==> src/rtl/instr_fetch_unit_if.sv <==
// Fetch-unit bus bundle: instruction-memory request/response plus the decode-side ir channel.
// Each handshake completes on a rising edge where valid && ready are both high.
// Valid never waits for ready. Responses have no ready and arrive in request order.
interface instr_fetch_unit_if;
  logic        imem_req_valid;
  logic        imem_req_ready;
  logic [31:0] imem_req_addr;
  logic        imem_rsp_valid;
  logic [31:0] imem_rsp_data;
  logic        ir_valid;
  logic        ir_ready;
  logic [31:0] ir;
  logic [31:0] ir_pc;
  logic        redirect;
  logic [31:0] redirect_pc;

  modport master (
    output imem_req_valid, imem_req_addr, ir_valid, ir, ir_pc,
    input  imem_req_ready, imem_rsp_valid, imem_rsp_data, ir_ready, redirect, redirect_pc
  );

  modport slave (
    input  imem_req_valid, imem_req_addr, ir_valid, ir, ir_pc,
    output imem_req_ready, imem_rsp_valid, imem_rsp_data, ir_ready, redirect, redirect_pc
  );
endinterface

==> src/rtl/instr_fetch_unit.sv <==
// Instruction fetch unit: issues sequential PC requests under a credit limit, buffers in-order
// responses in a small FIFO and presents them to decode; a redirect flushes and restarts fetch.
module instr_fetch_unit #(
  parameter logic [31:0] RESET_PC   = 32'h0000_0000,
  parameter int          FIFO_DEPTH = 4
) (
  input  logic                        clk,
  input  logic                        rst,
  instr_fetch_unit_if.master          bus,
  output logic [$clog2(FIFO_DEPTH):0] o_dbg_inflight,
  output logic [$clog2(FIFO_DEPTH):0] o_dbg_drop_cnt,
  output logic [$clog2(FIFO_DEPTH):0] o_dbg_count
);
  localparam int AW = $clog2(FIFO_DEPTH);
  localparam int CW = AW + 1;

  logic [31:0]   r_pc;
  logic [31:0]   r_rsp_pc;
  logic [CW-1:0] r_inflight;
  logic [CW-1:0] r_drop_cnt;
  logic [CW-1:0] r_count;
  logic [AW-1:0] r_wptr;
  logic [AW-1:0] r_rptr;
  logic [31:0]   r_data [FIFO_DEPTH];
  logic [31:0]   r_pcbuf[FIFO_DEPTH];

  logic        w_credit;
  logic        w_req_valid;
  logic        w_req_fire;
  logic        w_rsp;
  logic        w_drop;
  logic        w_push;
  logic        w_pop;
  logic [31:0] w_target;

  // Stale in-flight requests still hold credit, so a live response always finds a free slot.
  always_comb begin
    w_credit    = ({1'b0, r_inflight} + {1'b0, r_count}) < (CW + 1)'(FIFO_DEPTH);
    w_req_valid = !rst && !bus.redirect && w_credit;
    w_req_fire  = w_req_valid && bus.imem_req_ready;
    w_rsp       = bus.imem_rsp_valid;
    w_drop      = w_rsp && (r_drop_cnt != '0);
    w_push      = w_rsp && !w_drop && !bus.redirect;
    w_pop       = (r_count != '0) && bus.ir_ready && !bus.redirect;
    w_target    = bus.redirect_pc & ~32'h0000_0003;
  end

  always_ff @(posedge clk or posedge rst) begin
    if (rst) begin
      r_pc       <= RESET_PC;
      r_rsp_pc   <= RESET_PC;
      r_inflight <= '0;
      r_drop_cnt <= '0;
      r_count    <= '0;
      r_wptr     <= '0;
      r_rptr     <= '0;
      for (int i = 0; i < FIFO_DEPTH; i++) begin
        r_data[i]  <= '0;
        r_pcbuf[i] <= '0;
      end
    end else if (bus.redirect) begin
      // Everything still outstanding after this cycle belongs to the old path.
      r_pc       <= w_target;
      r_rsp_pc   <= w_target;
      r_inflight <= r_inflight - CW'(w_rsp);
      r_drop_cnt <= r_inflight - CW'(w_rsp);
      r_count    <= '0;
      r_wptr     <= '0;
      r_rptr     <= '0;
    end else begin
      if (w_req_fire) begin
        r_pc <= r_pc + 32'd4;
      end
      r_inflight <= r_inflight + CW'(w_req_fire) - CW'(w_rsp);
      if (w_drop) begin
        r_drop_cnt <= r_drop_cnt - 1'b1;
      end
      if (w_push) begin
        r_data[r_wptr]  <= bus.imem_rsp_data;
        r_pcbuf[r_wptr] <= r_rsp_pc;
        r_wptr          <= r_wptr + 1'b1;
        r_rsp_pc        <= r_rsp_pc + 32'd4;
      end
      if (w_pop) begin
        r_rptr <= r_rptr + 1'b1;
      end
      r_count <= r_count + CW'(w_push) - CW'(w_pop);
    end
  end

  assign bus.imem_req_valid = w_req_valid;
  assign bus.imem_req_addr  = r_pc;
  assign bus.ir_valid       = (r_count != '0);
  assign bus.ir             = r_data[r_rptr];
  assign bus.ir_pc          = r_pcbuf[r_rptr];

  assign o_dbg_inflight = r_inflight;
  assign o_dbg_drop_cnt = r_drop_cnt;
  assign o_dbg_count    = r_count;
endmodule

==> src/flat_wrapper.sv <==
// flat-port wrapper written by rule: the top's interface ports become plain ports
module instr_fetch_unit_flat 
#(
  parameter logic [31:0] RESET_PC   = 32'h0000_0000,
  parameter int          FIFO_DEPTH = 4
)
  (clk, rst, o_dbg_inflight, o_dbg_drop_cnt, o_dbg_count, bus_imem_req_valid, bus_imem_req_addr, bus_ir_valid, bus_ir, bus_ir_pc, bus_imem_req_ready, bus_imem_rsp_valid, bus_imem_rsp_data, bus_ir_ready, bus_redirect, bus_redirect_pc);
  instr_fetch_unit_if bus_i ();
  input  logic clk;
  input  logic rst;
  output logic [$clog2(FIFO_DEPTH):0] o_dbg_inflight;
  output logic [$clog2(FIFO_DEPTH):0] o_dbg_drop_cnt;
  output logic [$clog2(FIFO_DEPTH):0] o_dbg_count;
  output wire logic [$bits(bus_i.imem_req_valid)-1:0] bus_imem_req_valid;
  output wire logic [$bits(bus_i.imem_req_addr)-1:0] bus_imem_req_addr;
  output wire logic [$bits(bus_i.ir_valid)-1:0] bus_ir_valid;
  output wire logic [$bits(bus_i.ir)-1:0] bus_ir;
  output wire logic [$bits(bus_i.ir_pc)-1:0] bus_ir_pc;
  input wire logic [$bits(bus_i.imem_req_ready)-1:0] bus_imem_req_ready;
  input wire logic [$bits(bus_i.imem_rsp_valid)-1:0] bus_imem_rsp_valid;
  input wire logic [$bits(bus_i.imem_rsp_data)-1:0] bus_imem_rsp_data;
  input wire logic [$bits(bus_i.ir_ready)-1:0] bus_ir_ready;
  input wire logic [$bits(bus_i.redirect)-1:0] bus_redirect;
  input wire logic [$bits(bus_i.redirect_pc)-1:0] bus_redirect_pc;
  assign bus_imem_req_valid = bus_i.imem_req_valid;
  assign bus_imem_req_addr = bus_i.imem_req_addr;
  assign bus_ir_valid = bus_i.ir_valid;
  assign bus_ir = bus_i.ir;
  assign bus_ir_pc = bus_i.ir_pc;
  assign bus_i.imem_req_ready = bus_imem_req_ready;
  assign bus_i.imem_rsp_valid = bus_imem_rsp_valid;
  assign bus_i.imem_rsp_data = bus_imem_rsp_data;
  assign bus_i.ir_ready = bus_ir_ready;
  assign bus_i.redirect = bus_redirect;
  assign bus_i.redirect_pc = bus_redirect_pc;
  instr_fetch_unit #(.RESET_PC(RESET_PC), .FIFO_DEPTH(FIFO_DEPTH)) u_core (.clk(clk), .rst(rst), .bus(bus_i), .o_dbg_inflight(o_dbg_inflight), .o_dbg_drop_cnt(o_dbg_drop_cnt), .o_dbg_count(o_dbg_count));
endmodule
==> config.mk <==
export PLATFORM = asap7
export DESIGN_NAME = instr_fetch_unit_flat
export DESIGN_NICKNAME = d
export VERILOG_FILES = /design/src/rtl/instr_fetch_unit_if.sv /design/src/rtl/instr_fetch_unit.sv /design/src/flat_wrapper.sv
export SDC_FILE = /design/constraint.sdc
export NUM_CORES = 1
export LEC_CHECK = 0
export BUFFER_PORTS_ARGS = -buffer_cell BUFx2_ASAP7_75t_R
export CAP_MARGIN = 20
export CORE_MARGIN = 1
export CORE_UTILIZATION = 30
export CORNER = TC
export CTS_CLUSTER_SIZE = 30
export DETAILED_ROUTE_END_ITERATION = 6
export MAX_ROUTING_LAYER = M5
export PLACE_DENSITY = 0.52
export SLEW_MARGIN = 20
export SYNTH_ARGS = -nofsm -noshare
export SYNTH_HDL_FRONTEND = slang
export SYNTH_SLANG_ARGS = --single-unit
==> constraint.sdc <==
# times in ps, capacitances in fF
create_clock -name clk -period 2310 [get_ports clk]
set_input_delay 231 -clock clk [delete_from_list [all_inputs] [get_ports clk]]
set_output_delay 231 -clock clk [all_outputs]
set_load 1 [all_outputs]
== Word-level counts from Yosys, hierarchy flattened ==
Index checks and enable logic that the tools add are counted.
Word-level totals
  memories kept: 0
  input bits: 70
  memory bits (writable): 0
  output and inout bits: 107
  logic and storage cells: 74
  latch bits: 0
  memory bits (read-only): 0
  register bits after elaboration: 333
Cells by class
  muxes and demuxes: 22
  shifts and indexed selects: 0
  equal/unequal tests: 0
  add/sub/neg operators: 11
  magnitude comparators: 4
  bitwise gates (word level): 3
  $mul: 0
  reductions and logical operators: 19
  divide/modulo/power cells: 0
Operators by type and width (count)
  $mux 32: 9
  $bwmux 128: 2
  $bmux 32 s2: 2
  $add 32x3->32 const B: 2
  $demux 32 s2: 1
  $mux 3: 4
  $logic_and 1x1->1: 9
  $sub 3x1->3: 3
  $mux 2: 4
  $reduce_bool 2->1: 4
  $add 3x1->3: 2
  $ge 3x3->1 const B: 2
  $not 2->3: 2
  $reduce_bool 3->1: 2
  $add 2x1->2 const B: 2
  $add 3x3->4: 1
  $lt 4x3->1 const B: 1
  $logic_not 1->1: 3
  $lt 3x1->1 const B: 1
  $sub 3x1->3 const B: 1
  $reduce_and 2->1: 1
  $not 1->1: 1

== Depth between registers and ports, before layout ==
Gate-level depths: netlist of run 1.
  depth after elaboration: 8
  gate-level depth with buffers: 8
  mapped depth without buffers: 6

== Worst setup path after synthesis of run 1 ==
OpenSTA, ideal clock, no wires.
  path type: in2out
  start: in bus_redirect
  end: out bus_imem_req_valid
  path buffers: 2
  data arrival time: 335.7 ps
  setup slack: 1743.3 ps
  required time: 2079.0 ps
  stages: 4
  cells stage by stage: BUFx2 NOR2x1 OA211x2 BUFx3
Between the ends
  longest elaborated chain between the ends: 3
RTL lines
  start: declaration: RTL line flat_wrapper.sv:23  | input wire logic [$bits(bus_i.redirect)-1:0] bus_redirect;
  $logic_not 1->1: RTL line instr_fetch_unit.sv:39  | w_req_valid = !rst && !bus.redirect && w_credit;
  $logic_and 1x1->1 (2 in series): RTL line instr_fetch_unit.sv:39
  end: declaration: RTL line flat_wrapper.sv:14  | output wire logic [$bits(bus_i.imem_req_valid)-1:0] bus_imem_req_valid;
Every way passes these cells.

== Worst setup path in the final report of run 1 ==
  start: reg u_core.r_rptr[0]
  end: out bus_ir_pc[18]
Between the ends
  longest elaborated chain between the ends: 4
RTL lines
  start: declaration: RTL line instr_fetch_unit.sv:23  | logic [AW-1:0] r_rptr;
  start signal: assignment: RTL line instr_fetch_unit.sv:85  | r_rptr <= r_rptr + 1'b1;
  $not 2->3 (implied by the code): RTL line instr_fetch_unit.sv:95  | assign bus.ir_pc = r_pcbuf[r_rptr];
  $bmux 32 s2: RTL line instr_fetch_unit.sv:95
  $mux 32 (implied by the code) (2 in series): RTL line instr_fetch_unit.sv:95
  end: declaration: RTL line flat_wrapper.sv:18  | output wire logic [$bits(bus_i.ir_pc)-1:0] bus_ir_pc;
Every way passes these cells. The select of a mux whose other input is x is not followed.

==> impl_metrics.json, run 1 <==
{
  "grt_pass1_vias": 15916,
  "avgSynthCellArea_sq_um": 0.1473,
  "netlist.area_leader.share": 0.4830,
  "arrival_ps": 465,
  "rows": 107,
  "seq_power_share": 0.432,
  "synth-seq-area-share": 0.4830,
  "slew_headroom": 0.2774,
  "critical_path_class": "reg2out",
  "yosysUniqueCellTypes": 37,
  "rrSetupSlack_ps": 1883,
  "yosysWarnings": 1,
  "min_period_ps": 696.5,
  "grt_max_degree": 188,
  "die-width_um": 30.98,
  "cellPowerDensity_nw_per_um2": 1792,
  "finalHoldViolCount": 0,
  "internal-power_uw": 347.8,
  "route.antenna.remaining_nets": 0,
  "path_depth": 6,
  "drc": 0,
  "crit_top_cell": "BUFx24",
  "dp_hpwl_um": 3584,
  "ir_drop_v": 0.0004929,
  "drt-total-wl_um": 5915,
  "netSwitchingFraction": 0.3255,
  "holdPathEnd": "u_core.r_pcbuf[84]$_DFFE_PP0P_",
  "grt_use_total": 0.09466,
  "cts.repair.resized": 0,
  "power_frac_comb": 0.308,
  "die-area_sq_um": 959.6,
  "nets": 2179,
  "hold_start": "u_core.r_pcbuf[84]$_DFFE_PP0P_",
  "max_freq_mhz": 1436,
  "io_pins": 177,
  "synth.area.top_cells": "DFFASRHQNx1 (48%), NAND2x1 (7.3%), OA21x2 (7.1%)",
  "critPathTopFamily": "buffers and inverters",
  "clock_path_buffers": 3,
  "tns_ps": 0,
  "crit_chain": "BUFx10 -> BUFx24 -> BUFx24 -> OA211x2 -> AO21x1 -> BUFx2",
  "drv_cap": 0,
  "vias": 17241,
  "post-route-util": 0.3443,
  "grt_pass1_wl_um": 8975,
  "clock_latency_ps": 94,
  "synth.largest_area_cell": "DFFASRHQNx1",
  "status": "finished clean",
  "ys.flop_type": "DFFASRHQNx1",
  "cp-end-kind": "output pin",
  "htree_levels": 1,
  "synth_commonest_cells": "DFFASRHQNx1 (321), NAND2x1 (211), OA21x2 (175)",
  "r2r-end": "u_core.r_data[80]$_DFFE_PP0P_",
  "place_congestion": 0.5623,
  "synthArstFlopShare": 1.000,
  "syn2layout_area_growth_pct": 14.30,
  "cts_buffers": 21,
  "ctsHoldBuffers": 0,
  "grt_overflow": 0,
  "power_uw": 516.0,
  "setup_violations": 0,
  "rsz0062_at_grt": "no",
  "drive_above_1_share": 0.3399,
  "holdPathStages": 1,
  "cts_tree": "built",
  "cts_sinks": 321,
  "tightest_slew_ps": 231.2,
  "report.final.slew_viol_count": 0,
  "drt_iter0_drc": 348,
  "coreArea_sq_um": 836.2,
  "synth-seq-cells": 321,
  "yosysMostFrequentCell": "DFFASRHQNx1",
  "p_leak_nw": 228.8,
  "synthCells": 1710,
  "min-delay-path-class": "reg2reg",
  "skew_ps": 10.52,
  "start_util": 0.3013,
  "slowest_delay_ps": 72,
  "critPathMaxFanout": 73,
  "p_switching_uw": 168.0,
  "reg2regPathDepth": 7,
  "synth.cell_area_sq_um": 251.9,
  "post_drt_wl_per_cell_um": 2.476,
  "cpMaxStageDelayCell": "DFFASRHQNx1",
  "r2r_start": "u_core.o_dbg_drop_cnt[0]$_DFFE_PP0P_",
  "critical_path_buf_inv_count": 4,
  "cts_root_buffer": "BUFx8",
  "cp.required_ps": 2079,
  "via_per_inst": 7.217,
  "cp-start-kind": "register",
  "path_clk_slew_ps": 17,
  "period_share": 0.3015,
  "dr.pass1.iters": 4,
  "clkPwrFrac": 0.260,
  "postCtsSetupBuffers": 0,
  "die_h_um": 30.98,
  "port_buffers": 170,
  "antennaDiodeCount": 0
}
[cells in the final DEF (no fill, tap or decap), types with 7 or more instances in the layout]
cell | Yosys | final
AND4x1 | 16 | 16
OR4x1 | 18 | 18
AOI21x1 | 81 | 81
OR5x1 | 8 | 8
BUFx3 | 19 | 7
AND3x1 | 14 | 14
AND2x2 | 106 | 106
OR2x2 | 100 | 100
NAND2x1 | 211 | 211
OAI21x1 | 82 | 82
BUFx2 | 115 | 170
OA21x2 | 175 | 175
XOR2x2 | 11 | 11
XNOR2x2 | 21 | 21
BUFx8 | 0 | 7
AO221x1 | 13 | 13
AO32x1 | 11 | 11
BUFx16f | 0 | 18
OA211x2 | 69 | 69
TIEHIx1 | 1 | 321
OR3x1 | 32 | 32
NOR2x1 | 17 | 17
INVx1 | 120 | 117
AO21x1 | 117 | 117
DFFASRHQNx1 | 321 | 321
[metal layers]
metal / routed length [um] / vias up / GRT usage
M7: 0 / - / -
M6: 0 / 0 / -
M5: 148 / 0 / 0.01301
M4: 405 / 113 / 0.01459
M3: 2819 / 853 / 0.1459
M2: 2540 / 10069 / 0.1810
M1: - / 6206 / -
[metrics by stage]
stage	hold WS [ps]	instances	area, sq um	setup slack (ps)
2_1_floorplan	55.34	2033	266.0	1189
3_3_place_gp	56.85	2349	277.8	1659
3_5_place_dp	57.62	2349	277.8	1656
4_1_cts	57.15	2385	286.6	1641
5_1_grt	57.58	2389	287.9	1598
6_report	56.42	2389	287.9	1614
[cell families after synthesis]
family	share of synthesized area
AOI/OAI and AO/OA	0.2401
and+or+nand+nor	0.1935
DFF	0.4830
buffers and inverters	0.06175
xor gates and xnor gates	0.02037
other	0.0003473
adders and majority gates	0.0008103
[worst max path at each step]
stage / from / endpoint / slack (ps)
floorplan: rst / u_core.bus.imem_req_addr[10]$_DFFE_PP0P_ / 1189
global placement: bus_redirect / bus_imem_req_valid / 1659
detailed placement: bus_redirect / bus_imem_req_valid / 1656
CTS: u_core.r_rptr[0]$_DFFE_PP0P_ / bus_ir_pc[31] / 1641
global route: u_core.r_rptr[0]$_DFFE_PP0P_ / bus_ir_pc[19] / 1598
finish: u_core.r_rptr[0]$_DFFE_PP0P_ / bus_ir_pc[18] / 1614
[state kept, by name (all words and copies together), names as in the netlist, 3 cells and up]
name	count
u_core.r_data	128
u_core.r_pcbuf	120
u_core.bus.imem_req_addr	30
u_core.r_rsp_pc	30
u_core.o_dbg_count	3
u_core.o_dbg_drop_cnt	3
u_core.o_dbg_inflight	3
[final cells by class]
cell class	instances	area [sq um]
Fill cell	3930	548.3
Sequential cell	321	121.7
Multi-Input combinational cell	1131	114.6
Timing Repair Buffer	188	15.51
Tie cell	325	14.22
Tap cell	268	7.815
Clock buffer	28	7.611
Inverter	120	5.336
Clock inverter	8	1.181
[power by group through the flow]
stage               Sequential [mW]  Combinational [mW]  Clock [mW]
floorplan                     0.223               0.122           0
global placement              0.225               0.159           0
detailed placement            0.226               0.160           0
CTS                           0.223               0.161       0.137
global route                  0.225               0.169       0.141
finish                        0.223               0.159       0.134
Power figures use the tool's default switching activity.
==> run 2: changes to the inputs <==
--- a/config.mk
+++ b/config.mk
@@ -5,6 +5,7 @@
 export SDC_FILE = /design/constraint.sdc
 export NUM_CORES = 1
 export LEC_CHECK = 0
+export ABC_AREA = 1
 export BUFFER_PORTS_ARGS = -buffer_cell BUFx2_ASAP7_75t_R
 export CAP_MARGIN = 20
 export CORE_MARGIN = 1
@@ -13,7 +14,7 @@
 export CTS_CLUSTER_SIZE = 30
 export DETAILED_ROUTE_END_ITERATION = 6
 export MAX_ROUTING_LAYER = M5
-export PLACE_DENSITY = 0.52
+export PLACE_DENSITY = 0.54
 export SLEW_MARGIN = 20
 export SYNTH_ARGS = -nofsm -noshare
 export SYNTH_HDL_FRONTEND = slang
==> constraint.sdc (replaced) <==
# times in ps, capacitances in fF
create_clock -name clk -period 640 [get_ports clk]
set_input_delay 64 -clock clk [delete_from_list [all_inputs] [get_ports clk]]
set_output_delay 64 -clock clk [all_outputs]
set_load 1 [all_outputs]
==> run 2 against run 1 <==
Effect of this change:
- critical path depth stayed put
- synthesized cell count is 4.6% higher
- utilization is 0.14 points lower
- critical endpoint is now bus_ir[19]
==> impl_metrics.json, run 2 <==
{
  "status": "finished clean",
  "cts_buffers": 19,
  "vias": 17460,
  "wl_m2_um": 2616,
  "power_mw": 2.129,
  "start_util": 0.3022,
  "cellPowerDensity_nw_per_um2": 7275,
  "pre_cts_ws_ps": 214.7,
  "synth.area.top_cells": "DFFASRHQNx1 (47%), AO21x1 (11%), NOR2x1 (11%)",
  "grt_use_total": 0.09432,
  "period_share": 0.7361,
  "synth_xor_area_frac": 0.01492,
  "timing.final.ws_setup_ps": 168.9,
  "cts_sinks": 321,
  "synthCells": 1789,
  "synth-seq-cells": 321,
  "tns_ps": 0,
  "yosysUniqueCellTypes": 35,
  "skew_ps": 8.421,
  "grt_overflow": 0,
  "drc": 0,
  "drt-total-wl_um": 5960,
  "syn2layout_area_growth_pct": 13.46,
  "critical_path_buf_inv_count": 3,
  "die-width_um": 31.32,
  "setup_violations": 0,
  "path_clk_slew_ps": 18,
  "grt_pass1_wl_um": 9157,
  "die_h_um": 31.32,
  "synth_compound_area_frac": 0.2467,
  "cp-start-kind": "register",
  "critical_path_class": "reg2out",
  "clock_latency_ps": 91,
  "yosys.area_share.adder": 0.0007914,
  "ir_drop_v": 0.002387,
  "cts_tree": "built",
  "drv_cap": 0,
  "route.antenna.remaining_nets": 0,
  "avgSynthCellArea_sq_um": 0.1442,
  "netlist.area_leader.share": 0.4718,
  "rows": 108,
  "synth.largest_area_cell": "DFFASRHQNx1",
  "coreArea_sq_um": 853.5,
  "crit_top_cell": "AO21x1",
  "cp-end-kind": "output pin",
  "grt_pass1_vias": 16375,
  "synth-seq-area-share": 0.4718,
  "antennaDiodeCount": 0,
  "crit_chain": "INVx2 -> BUFx3 -> AO21x1 -> AO21x1 -> NAND2x1 -> BUFx2",
  "layout_common_cells": "AO21x1 (326), NOR2x1 (324), DFFASRHQNx1 (321), TIEHIx1 (321), AO21x2 (220)",
  "synth.cell_area_sq_um": 257.9,
  "drive_above_1_share": 0.2609,
  "reg.largest.list": "u_core.r_data: 128 flops, u_core.r_pcbuf: 120 flops",
  "slew_headroom": 0.2871,
  "port_buffers": 170,
  "ys.flop_type": "DFFASRHQNx1",
  "arrival_ps": 407,
  "finalHoldViolCount": 0,
  "rsz0062_at_grt": "no",
  "htree_levels": 1,
  "place_inst": 2456,
  "top_register": "u_core.r_data",
  "place_congestion": 0.5703,
  "largest_register_ffs": 128,
  "max_freq_mhz": 2123,
  "dp_hpwl_um": 3870,
  "synth_comb_area_leader": "compound AO/OA/AOI/OAI gates",
  "synth_commonest_cells": "AO21x1 (326), NOR2x1 (324), DFFASRHQNx1 (321)",
  "critPathTopFamily": "buffers and inverters",
  "clock_path_buffers": 3,
  "yosysMostFrequentCell": "AO21x1",
  "postCtsSetupBuffers": 0,
  "post-route-util": 0.3429,
  "min_period_ps": 471.1,
  "final_common_cell": "AO21x1",
  "critPathMaxFanout": 42,
  "nets": 2312,
  "via_per_inst": 6.915,
  "io_pins": 177,
  "grt_max_degree": 125,
  "post_drt_wl_per_cell_um": 2.360,
  "stdcell_count": 2525,
  "synthArstFlopShare": 1.000,
  "die-area_sq_um": 981.1,
  "dr.pass1.iters": 4,
  "cts_root_buffer": "BUFx8",
  "synthSimpleGateAreaFrac": 0.1990,
  "tightest_slew_ps": 228.1,
  "yosysWarnings": 1,
  "cp.required_ps": 576,
  "wl_m3_um": 2776,
  "cpMaxStageDelayCell": "INVx2",
  "m4_length_um": 474,
  "min-delay-path-class": "in2reg",
  "p_leak_nw": 206.5,
  "report.final.slew_viol_count": 0,
  "slowest_delay_ps": 80,
  "drt_iter0_drc": 359
}
run 2: cell types whose count changed in the layout (fill, tap and decap cells not counted), moves of 87 or more:
cell,previous run,this run
OR2x2,100,2
AO21x2,0,220
NOR2x1,17,324
OA21x2,175,9
NAND2x1,211,124
AO21x1,117,326
run 2: logic make-up (layout without fill, tap and decap cells):
group                    Yosys count  after routing
AO/OA/AOI/OAI                    654            654
adder cells (fa/ha/maj)            1              1
buffers and inverters            217            359
AND/OR/NAND/NOR                  570            570
other                              2            325
XOR/XNOR                          24             24
flip-flops                       321            321
run 2: final cells by class:
| class | count | area, sq um |
|---|---|---|
| tap | 271 | 7.902 |
| multi-input combinational | 1249 | 119.0 |
| clock inverter | 10 | 0.9477 |
| clock buffer | 24 | 6.459 |
| inverter | 101 | 4.782 |
| timing repair buffer | 224 | 17.66 |
| sequential | 321 | 121.7 |
| fill | 4045 | 560.8 |
| tie | 325 | 14.22 |
run 2: through the flow:
| step | hold WS [ps] | cell area, sq um |
|---|---|---|
| 6_report | 7.267 | 292.7 |
| 5_1_grt | 0.01954 | 292.7 |
| 4_1_cts | 0.3334 | 292.7 |
| 3_5_place_dp | 59.82 | 282.7 |
| 3_3_place_gp | 59.95 | 282.7 |
| 2_1_floorplan | 57.83 | 272.1 |
run 2: power breakdown:
part           switching, mW  total, mW  internal, mW
clock network          0.219      0.438         0.219
logic                  0.402      0.843         0.441
registers              0.110      0.848         0.737
run 2: timing repair:
item                                   CTS  global route
gates resized for setup                  0             0
endpoints found under the hold margin  149             0
hold buffers                            35             0
run 2: tightest hold or removal path, cell delays in order:
cell and delay [ps]:
BUFx2 15, NAND2x1 17, AOI21x1 14
run 2: path summary, 6_finish.rpt:
kind | from | endpoint | slack [ps] | cells past startpoint
max in group asynchronous | rst | u_core.r_data[94]$_DFFE_PP0P_ | 484 | 5
setup / recovery | u_core.r_rptr[1]$_DFFE_PP0P_ | bus_ir[19] | 169 | 6
min in group asynchronous | rst | u_core.r_data[36]$_DFFE_PP0P_ | 11 | 4
hold reg to reg | u_core.bus.imem_req_addr[4]$_DFFE_PP0P_ | u_core.bus.imem_req_addr[4]$_DFFE_PP0P_ | 60 | 1
setup reg to reg | u_core.o_dbg_drop_cnt[1]$_DFFE_PP0P_ | u_core.r_data[39]$_DFFE_PP0P_ | 199 | 8
hold / removal | bus_redirect_pc[3] | u_core.r_rsp_pc[3]$_DFFE_PP0P_ | 7 | 3
run 2: routing by layer:
layer,share of wire,track usage,vias to the layer above
M6,0,-,0
M2,0.44,0.1901,10076
M5,0.016,0.007346,0
M1,-,-,6480
M3,0.47,0.1416,823
M7,0,-,-
M4,0.080,0.01500,81
==> run 3: changes to the inputs <==
--- a/config.mk
+++ b/config.mk
@@ -14,7 +14,7 @@
 export CTS_CLUSTER_SIZE = 30
 export DETAILED_ROUTE_END_ITERATION = 6
 export MAX_ROUTING_LAYER = M5
-export PLACE_DENSITY = 0.54
+export PLACE_DENSITY = 0.52
 export SLEW_MARGIN = 20
 export SYNTH_ARGS = -nofsm -noshare
 export SYNTH_HDL_FRONTEND = slang
==> constraint.sdc (replaced) <==
# times in ps, capacitances in fF
create_clock -name clk -period 455 [get_ports clk]
set_input_delay 45.5 -clock clk [delete_from_list [all_inputs] [get_ports clk]]
set_output_delay 45.5 -clock clk [all_outputs]
set_load 1 [all_outputs]
==> run 3 against run 2 <==
Effect of this change:
- die area did not move
- utilization up 0.74 points
- via count grew 1.9%
- cell count up 2.7%
- largest power group is now combinational logic
==> impl_metrics.json, run 3 (synthesis gave the netlist of run 2 again) <==
{
  "status": "finished clean",
  "cp-start-kind": "register",
  "cellPowerDensity_nw_per_um2": 10020,
  "pre_cts_ws_ps": 89.62,
  "via_per_inst": 6.863,
  "p_leak_nw": 213.4,
  "cts_root_buffer": "BUFx8",
  "cts_sinks": 321,
  "die-area_sq_um": 981.1,
  "coreArea_sq_um": 853.5,
  "ir_drop_v": 0.003691,
  "period_share": 0.9491,
  "clock_path_buffers": 3,
  "cp.required_ps": 410,
  "start_util": 0.3022,
  "slew_headroom": 0.2438,
  "drt_iter0_drc": 309,
  "rsz0062_at_grt": "no",
  "post-route-util": 0.3503,
  "m4_length_um": 450,
  "drt-total-wl_um": 6060,
  "htree_levels": 1,
  "syn2layout_area_growth_pct": 15.90,
  "die-width_um": 31.32,
  "max_freq_mhz": 2316,
  "cts_buffers": 19,
  "wl_m3_um": 2828,
  "rows": 108,
  "nets": 2384,
  "layout_common_cells": "AO21x1 (326), NOR2x1 (324), DFFASRHQNx1 (321), TIEHIx1 (321), BUFx2 (275)",
  "setup_violations": 0,
  "dp_hpwl_um": 3821,
  "drc": 0,
  "clock_latency_ps": 92,
  "timing.final.ws_setup_ps": 23.17,
  "skew_ps": 9.156,
  "route.antenna.remaining_nets": 0,
  "grt_use_total": 0.09565,
  "place_congestion": 0.5692,
  "finalHoldViolCount": 0,
  "grt_pass1_wl_um": 9279,
  "postCtsSetupBuffers": 0,
  "cp-end-kind": "output pin",
  "wl_m2_um": 2657,
  "min-delay-path-class": "in2async",
  "port_buffers": 170,
  "critPathMaxFanout": 124,
  "io_pins": 177,
  "power_mw": 2.994,
  "post_drt_wl_per_cell_um": 2.337,
  "antennaDiodeCount": 0,
  "vias": 17795,
  "top_register": "u_core.r_data",
  "grt_overflow": 0,
  "report.final.slew_viol_count": 0,
  "drv_cap": 0,
  "largest_register_ffs": 128,
  "tns_ps": 0,
  "grt_pass1_vias": 16574,
  "arrival_ps": 386,
  "dr.pass1.iters": 5,
  "path_clk_slew_ps": 18,
  "drive_above_1_share": 0.2825,
  "critical_path_class": "reg2out",
  "final_common_cell": "AO21x1",
  "reg.largest.list": "u_core.r_data: 128 flops, u_core.r_pcbuf: 120 flops",
  "cts_tree": "built",
  "cts.repair.resized": 0,
  "die_h_um": 31.32,
  "grt_max_degree": 142,
  "min_period_ps": 431.8,
  "tightest_slew_ps": 242.0
}
[run 3: cell count changes in the layout (fill, tap and decap cells not counted)]
| cell | delta |
|---|---|
| BUFx2 | +69 |
| INVx4 | -7 |
| BUFx24 | +3 |
| BUFx6f | +3 |
| BUFx8 | -1 |
| CKINVDCx6p67 | +1 |
| INVx3 | +1 |
| INVx6 | -1 |
[run 3: metal layers]
| metal | up-vias | part of all wire | GRT usage |
|---|---|---|---|
| M7 | - | 0 | - |
| M6 | 0 | 0 | - |
| M5 | 0 | 0.020 | 0.009192 |
| M4 | 88 | 0.074 | 0.01741 |
| M3 | 775 | 0.47 | 0.1429 |
| M2 | 10312 | 0.44 | 0.1901 |
| M1 | 6620 | - | - |
[run 3: stage by stage]
stage	hold slack, ps	cell area (sq um)	std cells
2_1_floorplan	52.64	272.4	2112
3_3_place_gp	59.76	283.1	2459
3_5_place_dp	59.54	283.1	2459
4_1_cts	2.201	297.6	2590
5_1_grt	2.819	298.9	2593
6_report	3.355	298.9	2593
[run 3: final timing paths]
check / startpoint / to / slack [ps] / cells past startpoint
max: u_core.r_rptr[0]$_DFFE_PP0P_ / bus_ir[6] / 23 / 5
min: rst / u_core.bus.imem_req_addr[30]$_DFFE_PP0P_ / 3 / 4
max reg2reg: u_core.o_dbg_drop_cnt[1]$_DFFE_PP0P_ / u_core.r_data[103]$_DFFE_PP0P_ / 80 / 8
min reg2reg: u_core.bus.imem_req_addr[4]$_DFFE_PP0P_ / u_core.bus.imem_req_addr[4]$_DFFE_PP0P_ / 60 / 1
max in group asynchronous: rst / u_core.r_data[126]$_DFFE_PP0P_ / 270 / 6
min in group clk: bus_redirect_pc[8] / u_core.bus.imem_req_addr[8]$_DFFE_PP0P_ / 6 / 5
[run 3: what timing repair did]
action	CTS	global route
hold endpoints to repair	226	0
endpoints found under the setup margin	0	0
hold buffers	101	0
[run 3: worst max-delay path, cell delays in order, from the launching register on]
cell,delay (ps)
DFFASRHQNx1,72
BUFx6f,51
AO21x1,52
AO21x1,25
NAND2x1,15
BUFx2,21
[run 3: power breakdown]
| part | switching (mW) | total [mW] | internal [mW] |
|---|---|---|---|
| sequential | 0.154 | 1.19 | 1.04 |
| combinational | 0.567 | 1.20 | 0.635 |
| clock | 0.299 | 0.601 | 0.302 |
[run 3: cell type report]
| class | instances | area, sq um |
|---|---|---|
| Fill cell | 4095 | 554.5 |
| Sequential cell | 321 | 121.7 |
| Multi-Input combinational cell | 1249 | 119.0 |
| Timing Repair Buffer | 296 | 24.22 |
| Tie cell | 325 | 14.22 |
| Tap cell | 271 | 7.902 |
| Clock buffer | 26 | 6.503 |
| Inverter | 101 | 4.768 |
| Clock inverter | 4 | 0.6561 |
